$ cat src/rtl/cpu_multicycle.sv
// cpu_multicycle: multi-cycle Hack-compatible core with valid-handshaked fetch and data reads.
// Define CPU_HALT_EN to stop the core in a HALT state on an unconditional jump-to-self.
module cpu_multicycle #(
    parameter int WIDTH  = 16,
    parameter int ADDR_W = 15,
    parameter int PC_W   = 16
) (
    input  logic              clk,
    input  logic              reset,
    output logic              instr_req,
    output logic [PC_W-1:0]   pc_out,
    input  logic [WIDTH-1:0]  instruction,
    input  logic              instr_valid,
    output logic              mem_re,
    input  logic [WIDTH-1:0]  mem_rdata,
    input  logic              mem_rvalid,
    output logic              mem_we,
    output logic [ADDR_W-1:0] mem_addr,
    output logic [WIDTH-1:0]  mem_wdata,
    output logic              halted
);
    typedef enum logic [1:0] {FETCH, MREAD, EXEC, HALT} state_t;

    state_t           r_state;
    state_t           w_next;
    logic [PC_W-1:0]  r_pc;
    logic [WIDTH-1:0] r_a;
    logic [WIDTH-1:0] r_d;
    logic [WIDTH-1:0] r_ir;
    logic [WIDTH-1:0] r_mdr;

    logic             w_is_c;
    logic             w_dst_a;
    logic             w_dst_d;
    logic             w_dst_m;
    logic [WIDTH-1:0] w_x;
    logic [WIDTH-1:0] w_y;
    logic [WIDTH-1:0] w_alu;
    logic             w_zr;
    logic             w_ng;
    logic             w_jmp;

    assign w_is_c  = r_ir[WIDTH-1];
    assign w_dst_a = !w_is_c || r_ir[5];
    assign w_dst_d = w_is_c && r_ir[4];
    assign w_dst_m = w_is_c && r_ir[3];

    // Hack ALU: zx,nx,zy,ny,f,no in ir[11:6]
    always_comb begin
        w_x = r_d;
        w_y = r_ir[12] ? r_mdr : r_a;
        if (r_ir[11]) w_x = '0;
        if (r_ir[10]) w_x = ~w_x;
        if (r_ir[9])  w_y = '0;
        if (r_ir[8])  w_y = ~w_y;
        w_alu = r_ir[7] ? (w_x + w_y) : (w_x & w_y);
        if (r_ir[6])  w_alu = ~w_alu;
    end

    assign w_zr  = (w_alu == '0);
    assign w_ng  = w_alu[WIDTH-1];
    assign w_jmp = w_is_c && ((r_ir[2] && w_ng) ||
                              (r_ir[1] && w_zr) ||
                              (r_ir[0] && !w_ng && !w_zr));

`ifdef CPU_HALT_EN
    logic w_self;
    assign w_self = w_is_c && (&r_ir[2:0]) &&
                    (r_a[PC_W-1:0] == r_pc);
    assign halted = (r_state == HALT);
`else
    assign halted = 1'b0;
`endif

    assign pc_out    = r_pc;
    assign mem_addr  = r_a[ADDR_W-1:0];
    assign mem_wdata = w_alu;

    always_comb begin
        w_next    = r_state;
        instr_req = 1'b0;
        mem_re    = 1'b0;
        mem_we    = 1'b0;
        case (r_state)
            FETCH: begin
                instr_req = 1'b1;
                if (instr_valid) begin
                    if (instruction[WIDTH-1] && instruction[12])
                        w_next = MREAD;
                    else
                        w_next = EXEC;
                end
            end
            MREAD: begin
                mem_re = 1'b1;
                if (mem_rvalid) w_next = EXEC;
            end
            EXEC: begin
                mem_we = w_dst_m;
                w_next = FETCH;
`ifdef CPU_HALT_EN
                if (w_self) w_next = HALT;
`endif
            end
            default: w_next = r_state;
        endcase
    end

    always_ff @(posedge clk) begin
        if (reset) begin
            r_state <= FETCH;
            r_pc    <= '0;
            r_a     <= '0;
            r_d     <= '0;
            r_ir    <= '0;
            r_mdr   <= '0;
        end else begin
            r_state <= w_next;
            if (r_state == FETCH && instr_valid)
                r_ir <= instruction;
            if (r_state == MREAD && mem_rvalid)
                r_mdr <= mem_rdata;
            // jump target and write address both use the pre-update A
            if (r_state == EXEC) begin
                if (w_dst_a)
                    r_a <= w_is_c ? w_alu : {1'b0, r_ir[WIDTH-2:0]};
                if (w_dst_d)
                    r_d <= w_alu;
                r_pc <= w_jmp ? r_a[PC_W-1:0] : r_pc + PC_W'(1);
            end
        end
    end
endmodule

$ cat config.mk
export PLATFORM = asap7
export DESIGN_NAME = cpu_multicycle
export DESIGN_NICKNAME = d
export VERILOG_FILES = /design/src/rtl/cpu_multicycle.sv
export SDC_FILE = /design/constraint.sdc
export NUM_CORES = 1
export LEC_CHECK = 0
export BUFFER_PORTS_ARGS = -buffer_cell BUFx2_ASAP7_75t_R
export CORE_ASPECT_RATIO = 2
export CORE_MARGIN = 1.2
export CORE_UTILIZATION = 61
export CORNER = TC
export DETAILED_ROUTE_END_ITERATION = 10
export PLACE_DENSITY = 0.88
export SYNTH_ARGS = -nofsm -noshare
export SYNTH_HDL_FRONTEND = slang
export SYNTH_SLANG_ARGS = --single-unit
$ cat constraint.sdc
# times in ps, capacitances in fF
create_clock -name clk -period 975 [get_ports clk]
set_input_delay 48.75 -clock clk [delete_from_list [all_inputs] [get_ports clk]]
set_output_delay 48.75 -clock clk [all_outputs]
set_load 2 [all_outputs]
==> flow_metrics.env, run 1 <==
export IMPL_r2r_start="r_ir[11]"
export IMPL_clock_path_buffers=2
export IMPL_grt_util_all_layers_pct=11.3
export IMPL_io_pins=87
export IMPL_first_iter_violations=274
export IMPL_synthAdderAreaFrac_pct=1.07
export IMPL_cts_root_buf="BUFx4"
export IMPL_fin_util_pct=66.8
export IMPL_status="complete, no violations"
export IMPL_synth_xor_area_share_pct=11.9
export IMPL_synth_top_area_share_pct=25.8
export IMPL_vias=7182
export IMPL_hp_class="input pin to flip-flop"
export IMPL_slew_violations=0
export IMPL_period_share_pct=78.1
export IMPL_grt_max_degree=62
export IMPL_synth_compound_area_share_pct=25.2
export IMPL_startpoint_type="flip-flop"
export IMPL_period_needed_ps=762
export IMPL_syn_nets=804
export IMPL_synthTopCellsByArea="DFFHQNx1 (26%), OA211x2 (11%), NAND2x1 (8.9%)"
export IMPL_dr_wl_m4_um=210
export IMPL_regArea_um2=23.9
export IMPL_crit_start="r_ir[11]"
export IMPL_synth_area_leader_cell="DFFHQNx1"
export IMPL_placed_area_um2=97.0
export IMPL_portBuffers=85
export IMPL_routed_wl_um=2080
export IMPL_die_h_um=19.8
export IMPL_coreArea_um2=149
export IMPL_numCtsBuffers=9
export IMPL_relSlewSlack_pct=12.9
export IMPL_max_slew_worst_pin_slew_ps=279
export IMPL_ys_warn_count=1
export IMPL_postCtsHoldBufs=0
export IMPL_post_place_ws_ps=227
export IMPL_multi_input_area_um2=59.3
export IMPL_crit_path_end_kind="flip-flop"
export IMPL_start_util_pct=62.1
export IMPL_power_mw=0.324
export IMPL_synth_seq_cells=82
export IMPL_diodes=0
export IMPL_critPathArrivalTime_ps=827
export IMPL_drc=0
export IMPL_wl_m3_um=1080
export IMPL_drt_wirelength_per_cell_um=2.24
export IMPL_worst_slack_ps=213
export IMPL_postCtsSetupBuffers=0
export IMPL_finalSetupViolations=0
export IMPL_drtAntennaViolNets=0
export IMPL_syn_area_um2=92.8
export IMPL_grt_pass1_vias=6193
export IMPL_dieArea_um2=221
export IMPL_dp_cells=915
export IMPL_power_density_nw_per_um2=3250
export IMPL_synth_comb_area_leader="simple AND/OR/NAND/NOR gates"
export IMPL_gr_total_overflow=0
export IMPL_drtPass1Iterations=4
export IMPL_ctsResizeCount=0
export IMPL_grt_pass1_wl_um=3200
export IMPL_htree_num_levels=3
export IMPL_crit_fanout=20
export IMPL_ir_worst_vdd_mv=1.20
export IMPL_postLayoutCellArea_um2=99.7
export IMPL_dr_max_layer_used="M5"
export IMPL_reg2reg_setup_slack_ps=213
export IMPL_critPathKind="flip-flop to flip-flop"
export IMPL_clock_latency_ps=67
export IMPL_synth_seq_area_share_pct=25.8
export IMPL_max_cap_violations=0
export IMPL_post_synth_num_cell_types=43
export IMPL_fmax_mhz=1310
export IMPL_place_gp_congestion=0.596
export IMPL_cts_tree="done"
export IMPL_cp_required_ps=1040
export IMPL_rows=64
export IMPL_cts_sink_count=82
export IMPL_syn_inst=767
export IMPL_skew_ps=5.27
export IMPL_final_cells=931
export IMPL_hold_ws_ps=5.42
export IMPL_layout_drive_gt1_share_pct=42.3
export IMPL_syn_avg_cell_area_um2=0.121
export IMPL_fin_nets=835
export IMPL_wl_m2_um=707
export IMPL_rsz0062_at_grt="false"
export IMPL_setup_tns_ps=0
export IMPL_clk_pin_slew_ps=31
export IMPL_via_per_inst=7.71
export IMPL_fillers=751
export IMPL_hp_start="reset"
export IMPL_finalHoldViolCount=0
export IMPL_hpwl_um=1580
export IMPL_p_leak_nw=88.6
export IMPL_syn_to_final_growth_pct=7.45
export IMPL_chipWidth_um=11.1
export IMPL_synth_simple_area_share_pct=25.7
[critical path, cell delays in order, from the launching register on]
cell and delay (ps):
DFFHQNx1 54, INVx1 85, OR2x2 51, XNOR2x2 38, INVx2 17, FAx1 27, INVx1 28, MAJx2 30
AO221x1 38, AO31x2 35, AO221x1 32, XNOR2x1 25, AND5x1 44, AND5x2 45, AND3x1 31, AOI221x1 80
AND5x1 62, OR3x1 28
[layout make-up]
class,instances,share of cell area [%]
Multi-Input combinational cell,536,59.5
Sequential cell,82,24.0
Timing Repair Buffer,88,6.48
Tap cell,128,3.74
Inverter,80,3.53
Clock buffer,12,1.68
Clock inverter,4,1.04
Tie cell,1,0.0439
[kinds of logic after synthesis]
group / count (synthesis)
adders and majority gates: 7
and+or+nand+nor: 261
AOI/OAI and AO/OA: 200
buffers and inverters: 148
xor gates and xnor gates: 68
DFF: 82
other: 1
[routing by layer]
metal | up-vias | global-route usage (%)
M1 | 2672 | -
M2 | 3842 | 25.2
M3 | 571 | 24.2
M4 | 97 | 2.19
M5 | 0 | 2.50
M6 | 0 | 0
M7 | - | 0
[report_power, final]
| part | switching (mW) | internal (mW) |
|---|---|---|
| clock | 0.0405 | 0.0357 |
| combinational | 0.0703 | 0.0636 |
| sequential | 0.00878 | 0.105 |
| total | 0.120 | 0.205 |
[final timing paths]
| path | to | cells past startpoint |
|---|---|---|
| min reg2reg | r_a[12] | 1 |
| max | pc_out[10] | 17 |
| min | r_state[1] | 2 |
| max reg2reg | pc_out[10] | 17 |
[cell usage in the layout (no fill, tap or decap), types with 2 or more instances in the layout]
cell / netlist / final
BUFx2: 54 / 85
AND3x1: 12 / 12
NOR3x1: 4 / 4
MAJx2: 6 / 6
AO33x2: 2 / 2
NOR2x1: 31 / 31
XNOR2x2: 40 / 40
OR3x1: 28 / 28
BUFx4: 1 / 9
OAI21x1: 8 / 8
AOI211x1: 10 / 10
BUFx3: 4 / 3
AND4x1: 20 / 20
AO22x1: 4 / 4
OA211x2: 87 / 87
AOI21x1: 10 / 10
CKINVDCx5p33: 0 / 3
INVx1: 79 / 79
AO21x1: 32 / 32
OA21x2: 19 / 19
AO221x1: 10 / 10
DFFHQNx1: 82 / 82
AND5x1: 5 / 5
AO32x1: 13 / 13
AND2x2: 32 / 32
NAND2x1: 94 / 94
XNOR2x1: 7 / 7
OR4x1: 4 / 4
AOI22x1: 2 / 2
OR2x2: 29 / 29
XOR2x1: 3 / 3
XOR2x2: 18 / 18
[cells in the mapped netlist (all sizes together)]
cell type	instances
OR5	1
AND5	6
OA211	87
AND4	20
OAI21	8
DFFHQN	82
AO22	4
AND3	12
XNOR2	47
XOR2	21
AO21	32
AO32	13
AOI211	10
AOI22	2
OR3	28
AO31	1
NAND2	94
INV	80
OR4	4
AOI21	10
OAI22	1
OA21	19
AND2	32
OR2	29
BUF	68
NOR2	31
AOI221	1
TIELO	1
AO33	2
NOR3	4
FA	1
AO221	10
MAJ	6
[sequential cells by signal (all words and copies together) (netlist names)]
name     flops
r_d         16
r_mdr       16
r_ir        16
pc_out      16
r_a         16
r_state      2
Note: power is estimated with default switching activity, not from simulation.
==> inputs of run 2 (changes only) <==
ABC_AREA = 1   (was unset)
CORE_UTILIZATION = 55   (was 61)
PLACE_DENSITY = 0.83   (was 0.88)
clock period = 670 ps   (was 975 ps; I/O delays follow)
==> run 2 against run 1 <==
  * Non-clock buffer count grew 38
  * Largest power group unchanged
  * Synthesized cell count is 30% higher
  * Largest cell class unchanged
  * Critical path type unchanged
  * Register-to-register slack lost 180 ps
  * Sequential power grew 49%
==> flow_metrics.env, run 2 <==
export IMPL_status="complete, no violations"
export IMPL_syn_inst=1000
export IMPL_place_gp_congestion=0.620
export IMPL_crit_top_cell="OAI21x1"
export IMPL_hold_depth=3
export IMPL_relSlewSlack_pct=26.2
export IMPL_hp_class="input pin to flip-flop"
export IMPL_first_iter_violations=87
export IMPL_grt_use_m2_pct=19.1
export IMPL_fillers=1138
export IMPL_synth_main_ff_cell="DFFHQNx1"
export IMPL_diodes=0
export IMPL_syn_avg_cell_area_um2=0.119
export IMPL_crit_fanout=22
export IMPL_drc=0
export IMPL_grt_pass1_wl_um=4090
export IMPL_top_usage_layer="M3"
export IMPL_dieArea_um2=296
export IMPL_finalHoldViolCount=0
export IMPL_rows=76
export IMPL_start_util_pct=56.1
export IMPL_postCtsHoldBufs=16
export IMPL_post_synth_num_cell_types=42
export IMPL_startpoint_type="flip-flop"
export IMPL_routed_wl_um=2650
export IMPL_fin_nets=1103
export IMPL_syn_area_um2=119
export IMPL_syn_nets=1037
export IMPL_r2r_start="r_ir[12]"
export IMPL_crit_chain="BUFx3, AND2x2, INVx1, NAND3x1, NAND2x1, NOR2x1, NOR2x1, AND2x4, NAND2x1, OAI21x1, AND2x4, AO21x2, OA21x2, NOR2x2, INVx3, OAI21x1, OAI21x1, NOR2x1, OAI21x1"
export IMPL_grt_util_all_layers_pct=10.9
export IMPL_use_m4_pct=2.18
export IMPL_hold_path_endpoint="r_mdr[2]"
export IMPL_synth_seq_cells=82
export IMPL_rsz0062_at_grt="false"
export IMPL_synth_seq_area_share_pct=20.1
export IMPL_mostFrequentLayoutCells="INVx1 (109), BUFx2 (107), AOI21x1 (103), OAI21x1 (95), DFFHQNx1 (81)"
export IMPL_clk_pin_slew_ps=26
export IMPL_vias=8549
export IMPL_max_slew_worst_pin_slew_ps=236
export IMPL_syn_to_final_growth_pct=7.17
export IMPL_worst_slack_ps=29.0
export IMPL_fin_util_pct=60.1
export IMPL_critPathArrivalTime_ps=692
export IMPL_cts_sink_count=82
export IMPL_max_cap_violations=0
export IMPL_worst_r2r_cell_count=19
export IMPL_critPathKind="flip-flop to flip-flop"
export IMPL_cp_num_buf_inv=3
export IMPL_io_pins=87
export IMPL_coreArea_um2=212
export IMPL_ys_warn_count=1
export IMPL_synth_most_common_cell="INVx1"
export IMPL_grt_max_degree=48
export IMPL_chipWidth_um=12.8
export IMPL_gr_total_overflow=0
export IMPL_post_place_ws_ps=34.0
export IMPL_cts_tree="done"
export IMPL_ctsResizeCount=0
export IMPL_period_needed_ps=641
export IMPL_synth_top_area_share_pct=20.1
export IMPL_p_leak_nw=114
export IMPL_setup_tns_ps=0
export IMPL_die_h_um=23.2
export IMPL_slowest_stage="OAI21x1"
export IMPL_drtAntennaViolNets=0
export IMPL_portBuffers=85
export IMPL_cts_root_buf="BUFx4"
export IMPL_via_per_inst=7.00
export IMPL_hpwl_um=2200
export IMPL_period_share_pct=95.7
export IMPL_skew_ps=5.46
export IMPL_clock_latency_ps=67
export IMPL_postCtsSetupBuffers=0
export IMPL_numCtsBuffers=9
export IMPL_crit_path_end_kind="flip-flop"
export IMPL_synthTopCellsByArea="DFFHQNx1 (20%), AOI21x1 (10%), OAI21x1 (9.3%)"
export IMPL_reg2reg_setup_slack_ps=29
export IMPL_slowest_delay_ps=87
export IMPL_drtPass1Iterations=4
export IMPL_finalSetupViolations=0
export IMPL_synth_common_cells="INVx1 (109), AOI21x1 (103), OAI21x1 (95), DFFHQNx1 (82), AO21x1 (76)"
export IMPL_power_density_nw_per_um2=5070
export IMPL_layout_drive_gt1_share_pct=34.2
export IMPL_clock_path_buffers=2
export IMPL_slew_violations=0
export IMPL_multi_input_area_um2=80.4
export IMPL_final_common_cell="INVx1"
export IMPL_timing_rr_end="pc_out[3]"
export IMPL_cp_required_ps=721
export IMPL_htree_num_levels=3
export IMPL_ir_worst_vdd_mv=1.59
export IMPL_postSynth_asyncResetShare_pct=0
export IMPL_synth_area_leader_cell="DFFHQNx1"
export IMPL_fmax_mhz=1560
export IMPL_cp_top_family="simple AND/OR/NAND/NOR gates"
export IMPL_m3_usage_pct=27.7
export IMPL_drt_wirelength_per_cell_um=2.17
export IMPL_hp_start="mem_rdata[2]"
export IMPL_grt_pass1_vias=8139
export IMPL_regArea_um2=23.9
==> run 2: changes by cell type after synthesis, sizes merged, moves of 35 or more <==
cell   before  now
XNOR2      47    6
XOR2       21   61
AO21       32   79
AOI21      10  103
OA211      87   14
OA21       19   54
INV        80  139
NAND3       0   35
OAI21       8   95
NOR2       31   82
==> run 2: per-stage QoR <==
stage               power, mW  instances  instance area [um2]  hold slack [ps]
finish                  0.646       1222                  127             4.14
global route            0.664       1222                  127         -0.00216
CTS                     0.645       1216                  127            0.321
detailed placement      0.548       1185                  124             61.0
global placement        0.546       1185                  124             60.8
floorplan               0.504       1000                  119             44.3
==> run 2: per-layer routing <==
| metal | up-vias | wire (um) |
|---|---|---|
| M7 | - | 0 |
| M6 | 0 | 0 |
| M5 | 0 | 56 |
| M4 | 64 | 218 |
| M3 | 467 | 1600 |
| M2 | 4645 | 770 |
| M1 | 3373 | - |
==> run 2: worst max path at each step <==
stage,to,cells after the start,startpoint
after global placement,pc_out[1],19,r_ir[12]
after global routing,pc_out[11],20,r_ir[12]
after floorplan,pc_out[13],21,r_ir[12]
final,pc_out[3],19,r_ir[12]
after detailed placement,pc_out[3],20,r_ir[12]
after CTS,pc_out[3],20,r_ir[12]
==> run 2: area by class of cell <==
cell class / instances / area share [%]
clock inverters: 2 / 0.149
tie cells: 1 / 0.0344
repair buffers: 126 / 7.62
well taps: 152 / 3.48
clock buffers: 13 / 1.34
multi-input cells: 707 / 63.2
flip-flops and latches: 82 / 18.8
inverters: 139 / 5.38
==> run 2: worst min-delay path: cells and delay by family <==
family | cells | cell delay, ps
buffers and inverters | 2 | 32
AO/OA/AOI/OAI | 1 | 22
==> run 2: kinds of logic (layout without fill, tap and decap cells) <==
kind of cell	Yosys count	in the layout	synth area share, %
xor+xnor	67	67	9.10
buf+inv	210	280	12.1
fa+ha+maj	1	1	0.172
flops	82	82	20.1
other cells	1	1	0.0368
simple gates	293	293	27.0
compound gates	346	346	31.5
==> run 2: power by group <==
group	internal [mW]	switching [mW]	total, mW	leakage (nW)
clock network	0.0488	0.0524	0.101	2.43
registers	0.159	0.0104	0.170	18.2
logic	0.139	0.235	0.375	93.1
total	0.348	0.298	0.646	114
==> inputs of run 3 (changes only) <==
MAX_ROUTING_LAYER = M5   (was unset)
==> run 3 against run 2 <==
  * Critical path depth shrank 1
  * Design area rose by 0.54%
  * Count of clock-buffer cells in the layout stayed put
  * Power is 2.3% higher
  * Setup slack worse by 8.1 ps
  * Maximum frequency shrank 1.2%
  * Global-route usage is 3.6 points higher
  * Non-clock buffer count grew 6
  * Register-to-register slack worse by 8 ps
  * Combinational power is essentially flat
==> flow_metrics.env, run 3 (synthesized netlist as in run 2, its figures left out) <==
export IMPL_period_needed_ps=649
export IMPL_io_pins=87
export IMPL_finalHoldViolCount=0
export IMPL_cts_root_buf="BUFx4"
export IMPL_hp_class="input pin to flip-flop"
export IMPL_fmax_mhz=1540
export IMPL_drc=0
export IMPL_post_place_ws_ps=35.2
export IMPL_layout_drive_gt1_share_pct=34.6
export IMPL_final_common_cell="BUFx2"
export IMPL_syn_to_final_growth_pct=7.75
export IMPL_dp_cells=1184
export IMPL_mostFrequentLayoutCells="BUFx2 (115), INVx1 (109), AOI21x1 (103), OAI21x1 (95), DFFHQNx1 (81)"
export IMPL_grt_pass1_wl_um=4150
export IMPL_clk_pin_slew_ps=29
export IMPL_gr_total_overflow=0
export IMPL_drtAntennaViolNets=0
export IMPL_hold_ws_ps=4.19
export IMPL_drtPass1Iterations=6
export IMPL_dieArea_um2=296
export IMPL_start_util_pct=56.1
export IMPL_dr_wl_m4_um=192
export IMPL_relSlewSlack_pct=27.2
export IMPL_hpwl_um=2180
export IMPL_cts_tree="done"
export IMPL_period_share_pct=96.9
export IMPL_place_gp_congestion=0.690
export IMPL_power_density_nw_per_um2=5160
export IMPL_htree_num_levels=3
export IMPL_p_leak_nw=114
export IMPL_rsz0062_at_grt="false"
export IMPL_status="complete, no violations"
export IMPL_crit_fanout=22
export IMPL_vias=8574
export IMPL_worst_slack_ps=20.9
export IMPL_grt_util_all_layers_pct=14.4
export IMPL_cp_required_ps=722
export IMPL_fin_nets=1109
export IMPL_critPathKind="flip-flop to flip-flop"
export IMPL_finalSetupViolations=0
export IMPL_power_mw=0.660
export IMPL_slew_violations=0
export IMPL_ir_worst_vdd_mv=2.11
export IMPL_routed_wl_um=2670
export IMPL_grt_pass1_vias=8164
export IMPL_max_slew_worst_pin_slew_ps=233
export IMPL_skew_ps=5.62
export IMPL_max_cap_violations=0
export IMPL_first_iter_violations=185
export IMPL_rows=76
export IMPL_placed_area_um2=124
export IMPL_startpoint_type="flip-flop"
export IMPL_cts_sink_count=82
export IMPL_clock_path_buffers=2
export IMPL_chipWidth_um=12.8
export IMPL_portBuffers=85
export IMPL_diodes=0
export IMPL_dr_max_layer_used="M5"
export IMPL_final_cells=1229
export IMPL_grt_max_degree=48
export IMPL_wl_m2_um=806
export IMPL_die_h_um=23.2
export IMPL_drt_wirelength_per_cell_um=2.17
export IMPL_setup_tns_ps=0
export IMPL_numCtsBuffers=9
export IMPL_postCtsSetupBuffers=0
export IMPL_ctsResizeCount=0
export IMPL_coreArea_um2=212
export IMPL_crit_path_end_kind="flip-flop"
export IMPL_fin_util_pct=60.5
export IMPL_postLayoutCellArea_um2=128
export IMPL_via_per_inst=6.98
export IMPL_clock_latency_ps=68
export IMPL_critPathArrivalTime_ps=701
export IMPL_wl_m3_um=1580
==> run 3: critical path, stage by stage, from the launching register on <==
cell	delay [ps]
DFFHQNx1	89
BUFx3	54
AND2x2	33
INVx1	17
AO21x1	26
AOI21x1	27
NOR2x1	29
NAND2x1	33
NOR2x1	23
NAND2x1	20
NAND3x1	15
XNOR2x1	38
INVx4	15
NOR2x2	14
NAND3x2	24
NOR2x2	13
OAI21x1	88
NOR2x1	36
OAI21x1	21
==> run 3: worst paths after layout <==
path	start	to	slack [ps]	cells after the start
setup reg to reg	r_ir[12]	pc_out[3]	21	18
setup / recovery	r_ir[12]	pc_out[3]	21	18
hold reg to reg	pc_out[9]	pc_out[9]	64	2
hold / removal	mem_rdata[15]	r_mdr[15]	4	3
==> run 3: repair_timing <==
item	in CTS	in global routing
setup endpoints to repair	0	0
hold endpoints to repair	18	1
hold buffers	28	1
==> run 3: final cells by class <==
class	instances	area, um2
inverter	139	6.85
clock buffer	13	1.98
timing repair buffer	132	10.0
sequential	82	23.9
multi-input combinational	707	80.4
tap	152	4.43
clock inverter	3	0.292
tie	1	0.0437
fill	1129	83.7
==> run 3: metal layers <==
layer	up-vias	track usage, %
M6	0	-
M7	-	-
M2	4699	20.3
M3	421	27.6
M5	0	3.10
M1	3388	-
M4	66	1.71
==> run 3: report_power, final <==
group | internal, mW | switching (mW) | total (mW)
Clock | 0.0606 | 0.0558 | 0.116
Sequential | 0.159 | 0.0112 | 0.171
Combinational | 0.139 | 0.234 | 0.373
Total | 0.359 | 0.301 | 0.660
